<file path="src/rtl/button_debounce3.sv">
// Three-channel push-button debouncer: 2-flop synchronizer, per-channel
// counter and FSM, registered levels plus one-cycle rise/fall pulses.
module button_debounce3 #(
    parameter int unsigned DEBOUNCE_CYCLES = 120000,
    parameter int unsigned CNT_W           = 24
) (
    input  logic       clk,
    input  logic       rstn,
    input  logic [2:0] btn,
    output logic       x0,
    output logic       x1,
    output logic       x2,
    output logic [2:0] rise,
    output logic [2:0] fall
);

    typedef enum logic [1:0] {
        STABLE_LO,
        WAIT_HI,
        STABLE_HI,
        WAIT_LO
    } state_t;

    localparam logic [CNT_W-1:0] LIMIT = CNT_W'(DEBOUNCE_CYCLES);
    localparam logic [CNT_W-1:0] ONE   = CNT_W'(1);
    localparam logic [CNT_W-1:0] ZERO  = '0;

    logic [2:0]       s1_q, s1_d;
    logic [2:0]       s2_q, s2_d;
    logic [2:0]       x_q, x_d;
    logic [2:0]       rise_q, rise_d;
    logic [2:0]       fall_q, fall_d;
    state_t           state_q [3];
    state_t           state_d [3];
    logic [CNT_W-1:0] cnt_q [3];
    logic [CNT_W-1:0] cnt_d [3];

    always_ff @(posedge clk or negedge rstn) begin
        if (!rstn) begin
            s1_q   <= '0;
            s2_q   <= '0;
            x_q    <= '0;
            rise_q <= '0;
            fall_q <= '0;
            for (int i = 0; i < 3; i++) begin
                state_q[i] <= STABLE_LO;
                cnt_q[i]   <= ZERO;
            end
        end else begin
            s1_q   <= s1_d;
            s2_q   <= s2_d;
            x_q    <= x_d;
            rise_q <= rise_d;
            fall_q <= fall_d;
            for (int i = 0; i < 3; i++) begin
                state_q[i] <= state_d[i];
                cnt_q[i]   <= cnt_d[i];
            end
        end
    end

    // A sample matching the current output aborts the wait with no pulse.
    always_comb begin
        s1_d   = btn;
        s2_d   = s1_q;
        x_d    = x_q;
        rise_d = '0;
        fall_d = '0;
        for (int i = 0; i < 3; i++) begin
            state_d[i] = state_q[i];
            cnt_d[i]   = cnt_q[i];
            unique case (state_q[i])
                STABLE_LO: begin
                    if (s2_q[i]) begin
                        state_d[i] = WAIT_HI;
                        cnt_d[i]   = ONE;
                    end
                end
                WAIT_HI: begin
                    if (!s2_q[i]) begin
                        state_d[i] = STABLE_LO;
                        cnt_d[i]   = ZERO;
                    end else if (cnt_q[i] == LIMIT) begin
                        state_d[i] = STABLE_HI;
                        cnt_d[i]   = ZERO;
                        x_d[i]     = 1'b1;
                        rise_d[i]  = 1'b1;
                    end else begin
                        cnt_d[i] = cnt_q[i] + ONE;
                    end
                end
                STABLE_HI: begin
                    if (!s2_q[i]) begin
                        state_d[i] = WAIT_LO;
                        cnt_d[i]   = ONE;
                    end
                end
                WAIT_LO: begin
                    if (s2_q[i]) begin
                        state_d[i] = STABLE_HI;
                        cnt_d[i]   = ZERO;
                    end else if (cnt_q[i] == LIMIT) begin
                        state_d[i] = STABLE_LO;
                        cnt_d[i]   = ZERO;
                        x_d[i]     = 1'b0;
                        fall_d[i]  = 1'b1;
                    end else begin
                        cnt_d[i] = cnt_q[i] + ONE;
                    end
                end
                default: begin
                    state_d[i] = STABLE_LO;
                    cnt_d[i]   = ZERO;
                end
            endcase
        end
    end

    assign x0   = x_q[0];
    assign x1   = x_q[1];
    assign x2   = x_q[2];
    assign rise = rise_q;
    assign fall = fall_q;

endmodule

</file>
<file path="config.mk">
export PLATFORM = ihp-sg13g2
export DESIGN_NAME = button_debounce3
export DESIGN_NICKNAME = d
export VERILOG_FILES = /design/src/rtl/button_debounce3.sv
export SDC_FILE = /design/constraint.sdc
export NUM_CORES = 1
export LEC_CHECK = 0
export ABC_AREA = 1
export BUFFER_PORTS_ARGS = -buffer_cell sg13g2_buf_2
export CORE_UTILIZATION = 25
export CTS_CLUSTER_DIAMETER = 200
export DETAILED_ROUTE_END_ITERATION = 7
export SLEW_MARGIN = 20
export SYNTH_ARGS = -nofsm -noshare
export SYNTH_HDL_FRONTEND = slang
export SYNTH_SLANG_ARGS = --single-unit
</file>
<file path="constraint.sdc">
create_clock -name clk -period 2.6 [get_ports clk]
set_input_delay 0 -clock clk [delete_from_list [all_inputs] [get_ports clk]]
set_output_delay 0 -clock clk [all_outputs]
set_load 0.01 [all_outputs]
</file>
### Yosys cells after proc, flatten, opt, wreduce, memory -nomap -nowiden

Index checks and enable logic that the tools add are counted.

* bits in writable memories: 0
* memories kept: 0
* output and inout port bits: 9
* ROM bits: 0
* logic and storage cells: 136
* bits of input ports: 5
* bits in registers: 93
* latch bits: 0

* order comparisons: 0
* eq/ne operators: 36
* reduce and logical (&&, ||, !) cells: 15
* bitwise logic cells: 0
* muxes and demuxes: 69
* shift operators: 0
* $add $sub $neg: 3
* multiply operators: 0
* divide/modulo/power cells: 0

Operators with widths (count)
* 2-to-1 mux 24 bit: 15
* one-hot mux 24 bit (4 select lines): 3
* adder 24 x 1 -> 24 bit, second input constant: 3
* equality test 24 x 17 -> 1 bit, second input constant: 3
* 2-to-1 mux 2 bit: 18
* inequality test 2 bit, second input constant: 18
* 2-to-1 mux 1 bit: 27
* one-hot mux 2 bit (4 select lines): 3
* inequality test 3 bit, second input constant: 6
* AND reduction 5 bit: 3
* equality test 2 bit, second input constant: 6
* AND reduction 4 bit: 3
* equality test 2 x 1 -> 1 bit, second input constant: 3
* zero test 2 bit: 3
* one-hot mux 1 bit (2 select lines): 3
* AND reduction 2 bit: 3
* nonzero test 2 bit: 3

### Longest topological paths before layout

Gate-level depths: netlist of run 1.

* word-level depth: 4
* gate-level depth with buffers: 18

### Worst setup path before layout of run 1

No wires, ideal clock.

* kind: reg-to-reg
* start point: register cnt_q[26] (netlist name)
* end point: register cnt_q[47] (netlist name)
* required time: 2.479 ns
* setup slack: 1.117 ns
* buffers on the path: 0
* arrival: 1.362 ns
* clock period less this slack: 1.483 ns
* cell stages (with the launch flop): 15
* cells stage by stage: dfrbpq_1 nand4_1 nor2_2 nand2_2 nor2_2 nand2_2 nor2_2 nand3_1 nor2_2 nand2_2 nor3_2 nand4_1 nor2_2 nor2_1 nor2_1

* cells in the longest elaborated chain, start to end: 4
* elaborated cells on any way between the ends: 6
* classes of those cells: add/sub (1); eq/ne (1); mux (4)

Ends and longest elaborated chain
* start, declared: RTL line 35 `logic [CNT_W-1:0] cnt_q [3];`
* start signal, assigned by index: RTL line 57 `cnt_q[i] <= cnt_d[i];`
* adder 24 x 1 -> 24 bit or equality test 24 x 17 -> 1 bit (tied branches)
* 2-to-1 mux 24 bit *: RTL line 83, 102
* 2-to-1 mux 24 bit (on tied branches): RTL line 99, 80
* one-hot mux 24 bit (4 select lines) *: RTL line 72 `unique case (state_q[i])`

Every way passes the cells marked *; elsewhere a longest branch is shown, timed or not.
A chain may end at the register's enable or synchronous reset.

### Worst setup path in the final report of run 1

Same ends and word-level chain as after synthesis.

==> out/qor.txt, run 1 <==
=======================================================================================
Result of the run ........................................................ finished, violations left
Violated checks .......................................................... max-fanout violations
Startpoint of the lowest-slack register-to-register path .................    cnt_q[26]
Initial antenna violation count ..........................................            0
Synthesis Warnings .......................................................            1
Source-to-sink clock delay at the later pin of the worst-skew pair .......      0.30 ns
Final antenna diode count ................................................            0
Worst-path cell chain .................................................... nand4_1 > nor2_2 > nand2_2 > nor2_2 > nand2_2 > nor2_2 > nand3_1 > nor2_2 > nand2_2 > nor3_2 > nand4_1 > nor2_2 > nor2_1 > nor2_1
Maximum level of the CTS H-tree ..........................................            4
Via count ................................................................         3619
Top Usage Layer GRT ......................................................       Metal2
Antenna Violating Nets Remaining .........................................            0
TritonCTS clock tree .....................................................        built
Post-route minimum period ................................................     1.737 ns
Final Slew Violations ....................................................            0
Worst hold slack across all endpoints ....................................    0.1664 ns
Remaining max-slew budget at the tightest pin ............................       0.8757
Number of iterations in the first detailed-routing pass ..................            4
Worst-case clock buffer depth ............................................            2
Total of flip-flops plus latches after synthesis .........................           93
Capturing element type of the critical path ..............................     register
Max-cap check violation count ............................................            0
Share of cell area taken by muxes after synthesis ........................            0
Synthesized cell area ....................................................     8321 µm²
Number of CTS-inserted buffers ...........................................           17
Final nets ...............................................................          606
Area fraction in compound gates after synthesis ..........................      0.05058
Pin slew with the least headroom to its limit ............................    0.3118 ns
Fraction of Metal3 tracks used by global routing .........................      0.05471
Metal2 usage in global routing ...........................................      0.08772
Placer's final routability congestion estimate ...........................       0.4498
Layout area overhead .....................................................       12.80%
GRT Residual Overflow ....................................................            0
Max-fanout violation count ...............................................            1
TAP cells ................................................................            0
Maximum net fanout on the critical path ..................................            5
Fin. Hold Viols ..........................................................            0
Final setup violation count ..............................................            0
Total global routing track utilization ...................................      0.03472
Overall power ............................................................     3.759 mW
Nature of the critical path startpoint ...................................     register
Unique cell type count in the Yosys netlist ..............................           24
Wire length of the first global-routing pass .............................     19730 µm
Count of input and output buffers ........................................           13
Post-synth top area cell ................................................. sg13g2_dfrbpq_1
Dominant cells by area after synthesis ................................... sg13g2_dfrbpq_1 (55%), sg13g2_nor2_1 (7.5%), sg13g2_nor3_1 (6.1%)
Core Rows ................................................................           47
Crit share post-route ....................................................       0.6679
Endpoint with the worst hold slack .......................................      s1_q[2]
Metal4 Track Usage GR ....................................................            0
Die area .................................................................    47280 µm²
Setup TNS after final layout .............................................         0 ns
Total internal power .....................................................     3.048 mW
Layout cell share with drive strength beyond 1 ...........................       0.1096
Data arrival time at the worst-slack endpoint ............................      1.91 ns
Area of the placeable core ...............................................    32320 µm²
Number of violations reported at the end of detailed-routing iteration 0 .          121
Width of the die .........................................................     217.4 µm
Most frequently used cell type in the post-synthesis netlist ............. sg13g2_dfrbpq_1
Slowest library cell on the worst path ................................... sg13g2_dfrbpq_1
Predominant post-synthesis flop cell ..................................... sg13g2_dfrbpq_1
Leakage power ............................................................      1470 nW
DRC ......................................................................            0
Unrepaired setup endpoints after global routing ..........................        false
Final Routed Wirelength ..................................................     11880 µm
Post-route clock skew ....................................................  0.008901 ns
Worst path bufs/invs .....................................................            0
Worst reg-to-reg path cell count .........................................           14
Number of standard cells after synthesis .................................          549
Post-DP HPWL .............................................................      8953 µm
Largest net degree at the start of global routing ........................           17
Number of clock sinks seen by CTS ........................................           93
Combinational power share ................................................        0.091
Switching power of the nets ..............................................     708.9 µW
Number of global-route vias before repair ................................         3606
Proportion of power drawn by flip-flops and latches ......................        0.550
Share of the yosys chip area belonging to registers ......................       0.5475
Top achievable clock speed ...............................................    575.8 MHz
Capture instance of the worst register-to-register path ..................    cnt_q[47]
Leading post-synthesis cells by instance count ........................... sg13g2_dfrbpq_1 (93), sg13g2_nor2_1 (86), sg13g2_inv_1 (79)
Clock-pin transition on the worst setup and hold timing paths ............      0.03 ns
Root buffer selected by CTS .............................................. sg13g2_buf_8
Number of nets in the synthesized netlist ................................          554
Classification of the worst-slack hold path .............................. primary input to register
Origin of the worst setup path ...........................................    cnt_q[26]
Most common cell on crit path ............................................ sg13g2_nor2_2
Slowest stage delay, CP ..................................................      0.21 ns
Simple-gate area share of the yosys netlist ..............................       0.3336
Register-to-Register Setup Slack .........................................      0.86 ns
P per Cell Area .......................................................... 400.4 nW/µm²
Average wire per cell in the routed design ...............................     19.74 µm
Number of vias per cell after detailed routing ...........................        6.012
Switching Share ..........................................................       0.1886
Hold_sp ..................................................................       btn[2]
Data required time at the worst endpoint .................................      2.77 ns
Avg Inst Size Synth ......................................................    15.16 µm²
Xor-xnor portion of the synthesized cell area ............................      0.01047
Total I/O pin count ......................................................           14
CP Class ................................................................. register to register
Main combinational cell family by area after synthesis ................... simple AND/OR/NAND/NOR gates
Top Family by Delay on Critical Path ..................................... simple AND/OR/NAND/NOR gates
Part of the total power dissipated in the clock network ..................        0.359
Die Y ....................................................................     217.4 µm
Cell depth of the worst hold path ........................................            2
Maximum resistive drop on vdd ............................................   0.003362 V
Share of Yosys cell area claimed by the top area cell type ...............       0.5475
Effective utilization at floorplan .......................................       0.2575
=======================================================================================
-- metrics by stage --
stage | cells | util | instance area (µm²) | setup WS [ns]
2_1_floorplan | 549 | - | 8321 | 1.117
3_3_place_gp | 578 | 0.2647 | 8555 | 0.9440
3_5_place_dp | 578 | 0.2647 | 8555 | 0.9161
4_1_cts | 602 | 0.2904 | 9386 | 0.8859
5_1_grt | 602 | 0.2904 | 9386 | 0.7240
6_report | 602 | 0.2904 | 9386 | 0.8634
-- power groups by stage --
stage | clock, mW | combinational (mW) | sequential (mW)
6_report | 1.35 | 0.343 | 2.07
5_1_grt | 1.43 | 0.393 | 2.07
4_1_cts | 1.38 | 0.351 | 2.07
3_5_place_dp | 0 | 0.347 | 2.08
3_3_place_gp | 0 | 0.348 | 2.08
2_1_floorplan | 0 | 0.238 | 2.08
-- what timing repair did --
action	in CTS	in global routing
hold buffers	4	0
endpoints found under the hold margin	4	0
setup buffers	0	0
gates resized for setup	0	0
-- registers in the layout, indices dropped and copies added, names as in the netlist --
signal and cells:
rise 3, cnt_q 72, fall 3, s2_q 3
x_q 3, state_q 6, s1_q 3
-- layout by cell type (no fill, tap or decap), types with 3 or more instances in the layout --
cell	n
sg13g2_a21oi_1	19
sg13g2_and2_1	5
sg13g2_and3_1	3
sg13g2_buf_1	21
sg13g2_buf_16	16
sg13g2_buf_2	13
sg13g2_dfrbpq_1	93
sg13g2_dlygate4sd3_1	4
sg13g2_inv_1	82
sg13g2_nand2_1	67
sg13g2_nand2_2	16
sg13g2_nand2b_1	6
sg13g2_nand3_1	21
sg13g2_nand4_1	16
sg13g2_nor2_1	86
sg13g2_nor2_2	11
sg13g2_nor2b_1	11
sg13g2_nor3_1	56
sg13g2_nor3_2	5
sg13g2_nor4_1	13
sg13g2_o21ai_1	23
sg13g2_xnor2_1	6
-- logic make-up (layout without fill, tap and decap cells) --
logic type | count (synthesis) | after routing
AOI/OAI and AO/OA | 45 | 45
xor gates and xnor gates | 6 | 6
and+or+nand+nor | 319 | 319
DFF | 93 | 93
buffers and inverters | 86 | 139
-- layout make-up --
class                      count  area, µm²
timing repair buffer          38      335.7
fill                        2173      22930
inverter                      81      444.5
multi-input combinational    370       3284
clock buffer                  17      749.3
clock inverter                 3      16.33
sequential                    93       4556
-- worst max path at each step --
stage                     end  depth (start not counted)  slack [ns]
finish              cnt_q[47]                         14        0.86
global route        cnt_q[43]                         14        0.72
CTS                 cnt_q[47]                         14        0.89
detailed placement  cnt_q[47]                         14        0.92
global placement    cnt_q[66]                         17        0.94
floorplan           cnt_q[47]                         14        1.12
-- layer usage --
layer / share of wire / wire, µm
Metal5: 0.00059 / 7
Metal4: 0.019 / 224
Metal3: 0.43 / 5150
Metal2: 0.55 / 6502
-- worst register-to-register path: cells and delay by family (launching register included) --
kind             cells  stage delay, ns
and+or+nand+nor     14            1.41
DFF                  1            0.21
Power figures use the tool's default switching activity.
==> run 2: changes to the inputs <==
clock period = 1.6 ns   (was 2.6 ns; I/O delays follow)
==> run 2 against run 1 <==
  * The run ends with max-fanout violations, negative setup slack unresolved
  * Sequential power grew 63%
  * Register-to-register slack lost 0.90 ns
  * Non-clock buffer count grew 53
  * Die area stayed put
  * Critical path depth is the same
  * Critical path type unchanged
  * Highest routed layer unchanged
==> out/qor.txt, run 2 (synthesis results as in run 1) <==
=======================================================================================
Result of the run ........................................................ finished, violations left
Violated checks .......................................................... max-fanout violations, negative setup slack
Remaining max-slew budget at the tightest pin ............................       0.8729
Data required time at the worst endpoint .................................      1.78 ns
Source-to-sink clock delay at the later pin of the worst-skew pair .......      0.30 ns
Post-route minimum period ................................................     1.636 ns
Effective utilization at floorplan .......................................       0.2575
Slowest stage delay, CP ..................................................      0.18 ns
Final setup violation count ..............................................            2
Post-route clock skew ....................................................  0.008038 ns
Layout cell share with drive strength beyond 1 ...........................       0.1618
Root buffer selected by CTS .............................................. sg13g2_buf_8
CP Class ................................................................. register to register
Width of the die .........................................................     217.4 µm
Number of global-route vias before repair ................................         3762
Max-fanout violation count ...............................................            1
Core Rows ................................................................           47
Most frequent cells in the layout ........................................ sg13g2_dfrbpq_1 (85), sg13g2_inv_1 (80), sg13g2_nor2_1 (76)
Average wire per cell in the routed design ...............................     20.61 µm
Die area .................................................................    47280 µm²
Crit share post-route ....................................................        1.022
Part of the total power dissipated in the clock network ..................        0.352
Total global routing track utilization ...................................      0.03726
Worst-case clock buffer depth ............................................            2
Number of clock sinks seen by CTS ........................................           93
Classification of the worst-slack hold path .............................. primary input to register
Largest regs ............................................................. cnt_q: 72 flops, state_q: 6 flops
Capturing element type of the critical path ..............................     register
TAP cells ................................................................            0
Hold_sp ..................................................................       btn[2]
Wire length of the first global-routing pass .............................     21120 µm
Setup TNS after final layout .............................................  -0.07124 ns
Startpoint of the lowest-slack register-to-register path .................    cnt_q[26]
Number of CTS-inserted buffers ...........................................           17
Area of the placeable core ...............................................    32320 µm²
Number of violations reported at the end of detailed-routing iteration 0 .          252
Slowest library cell on the worst path ................................... sg13g2_dfrbpq_1
Total I/O pin count ......................................................           14
Setup slack after layout .................................................  -0.03565 ns
Number of iterations in the first detailed-routing pass ..................            4
Most common cell on crit path ............................................ sg13g2_nor2_2
Placer's final routability congestion estimate ...........................       0.4439
Most common cell after layout, fill and taps aside ....................... sg13g2_dfrbpq_1
Layout area overhead .....................................................       19.28%
Antenna Violating Nets Remaining .........................................            0
Nature of the critical path startpoint ...................................     register
Fin. Hold Viols ..........................................................            0
Top Family by Delay on Critical Path ..................................... simple AND/OR/NAND/NOR gates
Initial antenna violation count ..........................................            0
Combinational power share ................................................        0.107
DRC ......................................................................            0
P per Cell Area .......................................................... 629.2 nW/µm²
TritonCTS clock tree .....................................................        built
Capture instance of the worst register-to-register path ..................    cnt_q[46]
Total internal power .....................................................     5.021 mW
Final instance area ......................................................     9925 µm²
Top achievable clock speed ...............................................    611.4 MHz
Placed inst area .........................................................     8686 µm²
Post-DP HPWL .............................................................      9489 µm
Worst reg-to-reg path cell count .........................................           14
Final antenna diode count ................................................            0
Final nets ...............................................................          659
Worst path bufs/invs .....................................................            1
Count of input and output buffers ........................................           13
Final Routed Wirelength ..................................................     13500 µm
Leakage power ............................................................      1441 nW
Unrepaired setup endpoints after global routing ..........................         true
Die Y ....................................................................     217.4 µm
Switching Share ..........................................................       0.1956
Switching power of the nets ..............................................     1.222 mW
Post-Place Worst Slack ...................................................   0.03020 ns
Largest net degree at the start of global routing ........................           17
GRT Residual Overflow ....................................................            0
Maximum net fanout on the critical path ..................................            4
Proportion of power drawn by flip-flops and latches ......................        0.540
Worst-path cell chain .................................................... nand4_1 > nor2_2 > nand2_2 > nor2_2 > nand2_2 > nor2_2 > nand3_1 > nor2_2 > nand2_2 > nor3_2 > nand4_1 > buf_2 > nand3_1 > nand2_1
Worst hold slack across all endpoints ....................................    0.1602 ns
Pin slew with the least headroom to its limit ............................    0.3186 ns
Max-cap check violation count ............................................            0
Cell depth of the worst hold path ........................................            2
Largest register FFs .....................................................           72
Number of vias per cell after detailed routing ...........................        5.899
Maximum level of the CTS H-tree ..........................................            4
Via count ................................................................         3864
Maximum resistive drop on vdd ............................................   0.009222 V
Final Slew Violations ....................................................            0
Data arrival time at the worst-slack endpoint ............................      1.82 ns
Overall power ............................................................     6.244 mW
Clock-pin transition on the worst setup and hold timing paths ............      0.03 ns
Register name with the most flops ........................................        cnt_q
Register-to-Register Setup Slack .........................................     -0.04 ns
Endpoint with the worst hold slack .......................................      s1_q[2]
=======================================================================================
## run 2: cell types whose count changed in the layout (fill, tap and decap cells not counted), moves of 3 or more
cell             before  now
sg13g2_buf_1         21   70
sg13g2_buf_2         13   16
sg13g2_dfrbpq_1      93   85
sg13g2_dfrbpq_2       0    8
sg13g2_nand2_1       67   62
sg13g2_nand2_2       16   21
sg13g2_nor2_1        86   76
sg13g2_nor2_2        11   21
sg13g2_nor3_1        56   50
sg13g2_nor3_2         5   11
## run 2: layout make-up
cell class              count  area (µm²)
clock buffers              17       749.3
clock inverters             3       16.33
fillers                  2163       22400
inverters                  81       448.2
multi-input cells         370        3407
flip-flops and latches     93        4570
repair buffers             91       733.0
## run 2: per-stage QoR
stage,util,instances
after CTS,0.2944,620
final,0.3071,655
after detailed placement,0.2687,596
after floorplan,-,549
after global routing,0.3071,655
after global placement,0.2687,596
## run 2: how the worst max path moves through the flow
stage | from | endpoint | slack, ns | depth (start not counted)
CTS | cnt_q[24] | cnt_q[47] | 0.006 | 14
detailed placement | cnt_q[24] | cnt_q[47] | 0.03 | 14
global placement | cnt_q[24] | cnt_q[47] | 0.03 | 14
finish | cnt_q[26] | cnt_q[46] | -0.04 | 14
floorplan | cnt_q[26] | cnt_q[47] | 0.12 | 14
global route | cnt_q[27] | cnt_q[46] | -0.19 | 15
## run 2: worst reg2reg max path, stage delays in order, from the launching register on
cell and delay (ns):
sg13g2_dfrbpq_1 0.18, sg13g2_nand4_1 0.17, sg13g2_nor2_2 0.12, sg13g2_nand2_2 0.08, sg13g2_nor2_2 0.07, sg13g2_nand2_2 0.07
sg13g2_nor2_2 0.05, sg13g2_nand3_1 0.10, sg13g2_nor2_2 0.07, sg13g2_nand2_2 0.09, sg13g2_nor3_2 0.12, sg13g2_nand4_1 0.18
sg13g2_buf_2 0.13, sg13g2_nand3_1 0.04, sg13g2_nand2_1 0.05
## run 2: power by group through the flow
stage          registers [mW]  logic, mW  clock network (mW)
2_1_floorplan            3.38      0.387                   0
3_3_place_gp             3.38      0.600                   0
3_5_place_dp             3.39      0.597                   0
4_1_cts                  3.36      0.609                2.25
5_1_grt                  3.38      0.770                2.34
6_report                 3.37      0.671                2.20
## run 2: routing by layer
metal,wire [µm],part of all wire,track usage,up-vias
Metal1,-,-,-,2081
Metal4,577,0.043,0,2
Metal5,60,0.0044,0,-
Metal2,7324,0.54,0.09330,1696
Metal3,5535,0.41,0.05938,85
## run 2: repair_timing
action / CTS / global route
endpoints found under the setup margin: 0 / 19
setup buffers: 0 / 35
hold buffers: 4 / 0
hold endpoints to repair: 6 / 0
gates resized for setup: 0 / 39
==> run 3: changes to the inputs <==
ABC_AREA = default   (was 1)
GPL_TIMING_DRIVEN = 0   (was default)
TNS_END_PERCENT = 5   (was default)
==> run 3 against run 2 <==
  * The run ends with max-fanout violations unresolved
  * Largest cell class unchanged
  * Global-route usage rose by 0.30 points
  * Sequential share of layout area fell by 1.9 points
  * Via count rose by 3.4%
  * Power fell by 10%
  * Largest power group unchanged
  * Worst hold slack got worse by 0.12 ns
==> out/qor.txt, run 3 <==
=======================================================================================
CP Class ................................................................. register to register
Register-to-Register Setup Slack .........................................      0.17 ns
Total global routing track utilization ...................................      0.04025
Top achievable clock speed ...............................................    698.0 MHz
Total of flip-flops plus latches after synthesis .........................           93
TritonCTS clock tree .....................................................        built
Total I/O pin count ......................................................           14
Post-Place Cells .........................................................          596
Remaining max-slew budget at the tightest pin ............................       0.8821
Layout area overhead .....................................................       13.15%
Top layer used by detailed routing .......................................       Metal5
DRC ......................................................................            0
Most frequent cells in the layout ........................................ sg13g2_dfrbpq_1 (93), sg13g2_buf_1 (61), sg13g2_nand3_1 (56)
Nature of the critical path startpoint ...................................     register
Leading post-synthesis cells by instance count ........................... sg13g2_dfrbpq_1 (93), sg13g2_nand3_1 (56), sg13g2_nor2_1 (48)
Data arrival time at the worst-slack endpoint ............................      1.60 ns
Xor-xnor portion of the synthesized cell area ............................      0.09710
Synthesis Warnings .......................................................            1
FILL cells ...............................................................         2399
Routed length on Metal2 ..................................................      7991 µm
Area of the placeable core ...............................................    36020 µm²
Antenna Violating Nets Remaining .........................................            0
Capturing element type of the critical path ..............................     register
Count of input and output buffers ........................................           13
Violated checks .......................................................... max-fanout violations
Synthesized cell area ....................................................     9119 µm²
Most common cell after layout, fill and taps aside ....................... sg13g2_dfrbpq_1
Worst-case clock buffer depth ............................................            2
Simple-gate area share of the yosys netlist ..............................       0.2732
GRT Residual Overflow ....................................................            0
Maximum resistive drop on vdd ............................................    0.01740 V
Post-route minimum period ................................................     1.433 ns
Largest net degree at the start of global routing ........................           17
Destination of the critical timing path ..................................    cnt_q[32]
Pin slew with the least headroom to its limit ............................    0.2956 ns
Capture instance of the worst register-to-register path ..................    cnt_q[32]
Die area .................................................................    51070 µm²
Root buffer selected by CTS .............................................. sg13g2_buf_8
Setup TNS after final layout .............................................         0 ns
Max-cap check violation count ............................................            0
Post-route clock skew ....................................................  0.007725 ns
Largest regs ............................................................. cnt_q: 72 flops, state_q: 6 flops
Maximum level of the CTS H-tree ..........................................            4
Placer's final routability congestion estimate ...........................       0.4525
Number of global-route vias before repair ................................         4110
Number of CTS-inserted buffers ...........................................           17
Source-to-sink clock delay at the later pin of the worst-skew pair .......      0.30 ns
Startpoint of the lowest-slack register-to-register path .................   state_q[3]
Area fraction in compound gates after synthesis ..........................      0.06702
Crit share post-route ....................................................       0.8955
Register name with the most flops ........................................        cnt_q
Avg Inst Size Synth ......................................................    16.55 µm²
Fin. Hold Viols ..........................................................            0
Most frequently used cell type in the post-synthesis netlist ............. sg13g2_dfrbpq_1
Unique cell type count in the Yosys netlist ..............................           32
Final Routed Wirelength ..................................................     15030 µm
Wire length on Metal3 ....................................................      6809 µm
Initial antenna violation count ..........................................            0
Max-fanout violation count ...............................................            1
Final nets ...............................................................          627
Sum of Metal4 wire segment lengths after detailed routing ................       226 µm
Number of clock sinks seen by CTS ........................................           93
Number of violations reported at the end of detailed-routing iteration 0 .          228
Dominant cells by area after synthesis ................................... sg13g2_dfrbpq_1 (50%), sg13g2_nand3_1 (5.6%), sg13g2_xor2_1 (5.1%)
Final setup violation count ..............................................            0
Core Rows ................................................................           50
Leakage power ............................................................      1654 nW
Largest register FFs .....................................................           72
Origin of the worst setup path ...........................................   state_q[3]
Effective utilization at floorplan .......................................       0.2532
Post-synth top area cell ................................................. sg13g2_dfrbpq_1
Average wire per cell in the routed design ...............................     24.13 µm
Number of vias per cell after detailed routing ...........................        6.414
Main combinational cell family by area after synthesis ................... simple AND/OR/NAND/NOR gates
Clock-pin transition on the worst setup and hold timing paths ............      0.03 ns
Maximum net fanout on the critical path ..................................            8
Layout cell share with drive strength beyond 1 ...........................      0.09470
TAP cells ................................................................            0
Final antenna diode count ................................................            0
Unrepaired setup endpoints after global routing ..........................        false
Share of Yosys cell area claimed by the top area cell type ...............       0.4996
Worst reg-to-reg path cell count .........................................            8
Final Slew Violations ....................................................            0
Data required time at the worst endpoint .................................      1.77 ns
Number of iterations in the first detailed-routing pass ..................            4
Via count ................................................................         3996
Share of the yosys chip area belonging to registers ......................       0.4996
Width of the die .........................................................     226.0 µm
Wire length of the first global-routing pass .............................     24700 µm
P per Cell Area .......................................................... 543.9 nW/µm²
Post-DP HPWL .............................................................     10930 µm
Die Y ....................................................................     226.0 µm
Predominant post-synthesis flop cell ..................................... sg13g2_dfrbpq_1
Finished Core Util .......................................................       0.2865
Classification of the worst-slack hold path .............................. primary input to async pin
Number of nets in the synthesized netlist ................................          556
Result of the run ........................................................ finished, violations left
Layout Cells excl Fill ...................................................          623
Share of cell area taken by muxes after synthesis ........................     0.003979
Number of standard cells after synthesis .................................          551
=======================================================================================
## run 3: cell count changes after synthesis, sizes merged, moves of 32 or more
cell	before	now
xor2	0	32
nand3	21	56
nand2	83	36
inv	81	27
nor2	97	48
buf	5	45
nor3	61	12
## run 3: worst max-delay path, cell delays in order, from the launching register on
cell             delay [ns]
sg13g2_dfrbpq_1        0.22
sg13g2_xnor2_1         0.11
sg13g2_buf_2           0.10
sg13g2_buf_1           0.16
sg13g2_nand2b_1        0.10
sg13g2_buf_1           0.16
sg13g2_buf_1           0.14
sg13g2_buf_1           0.20
sg13g2_o21ai_1         0.11
## run 3: how the worst min path moves through the flow
| stage | from | endpoint | slack [ns] |
|---|---|---|---|
| floorplan | btn[0] | s1_q[0] | 0.03 |
| global placement | btn[1] | s1_q[1] | 0.09 |
| detailed placement | btn[2] | s1_q[2] | 0.09 |
| CTS | rstn | s2_q[2] | 0.04 |
| global route | rstn | s2_q[2] | 0.06 |
| finish | rstn | s2_q[2] | 0.04 |
## run 3: final cells by class
type | instances | area [µm²] | area share
buffer | 45 | 391.9 | 0.03798
clock buffer | 17 | 749.3 | 0.07262
clock inverter | 3 | 16.33 | 0.001583
inverter | 27 | 147.0 | 0.01424
multi-input combinational | 386 | 4028 | 0.3904
sequential | 93 | 4556 | 0.4415
timing repair buffer | 52 | 430.0 | 0.04167
## run 3: timing repair
action                                  CTS  global route
resized for setup                         0             1
setup buffers                             0             4
endpoints found under the hold margin     3             0
hold buffers                              3             0
endpoints found under the setup margin    0            10
## run 3: logic make-up (layout without fill, tap and decap cells)
logic type      after synthesis  after routing
compound gates               62             62
xor+xnor                     61             61
buf+inv                      72            144
flops                        93             93
mux                           2              2
simple gates                261            261
## run 3: per-layer routing
metal,global-route usage,vias up
Metal1,-,2124
Metal2,0.09692,1823
Metal3,0.06699,47
Metal4,0,2
Metal5,0,-
## run 3: report_power, final
part	switching [mW]	internal, mW
combinational	0.143	0.0785
sequential	0.0111	3.18
clock	0.699	1.50
## run 3: per-stage QoR
| stage | setup slack, ns | hold WS [ns] | total power, mW | instance area (µm²) |
|---|---|---|---|---|
| global placement | 0.1214 | 0.09210 | 3.413 | 9237 |
| finish | 0.1673 | 0.03927 | 5.613 | 10320 |
| floorplan | 0.4118 | 0.03223 | 3.344 | 9119 |
| CTS | 0.04410 | 0.03924 | 5.662 | 10280 |
| global route | 0.03604 | 0.06342 | 5.761 | 10320 |
| detailed placement | 0.08322 | 0.09345 | 3.431 | 9469 |
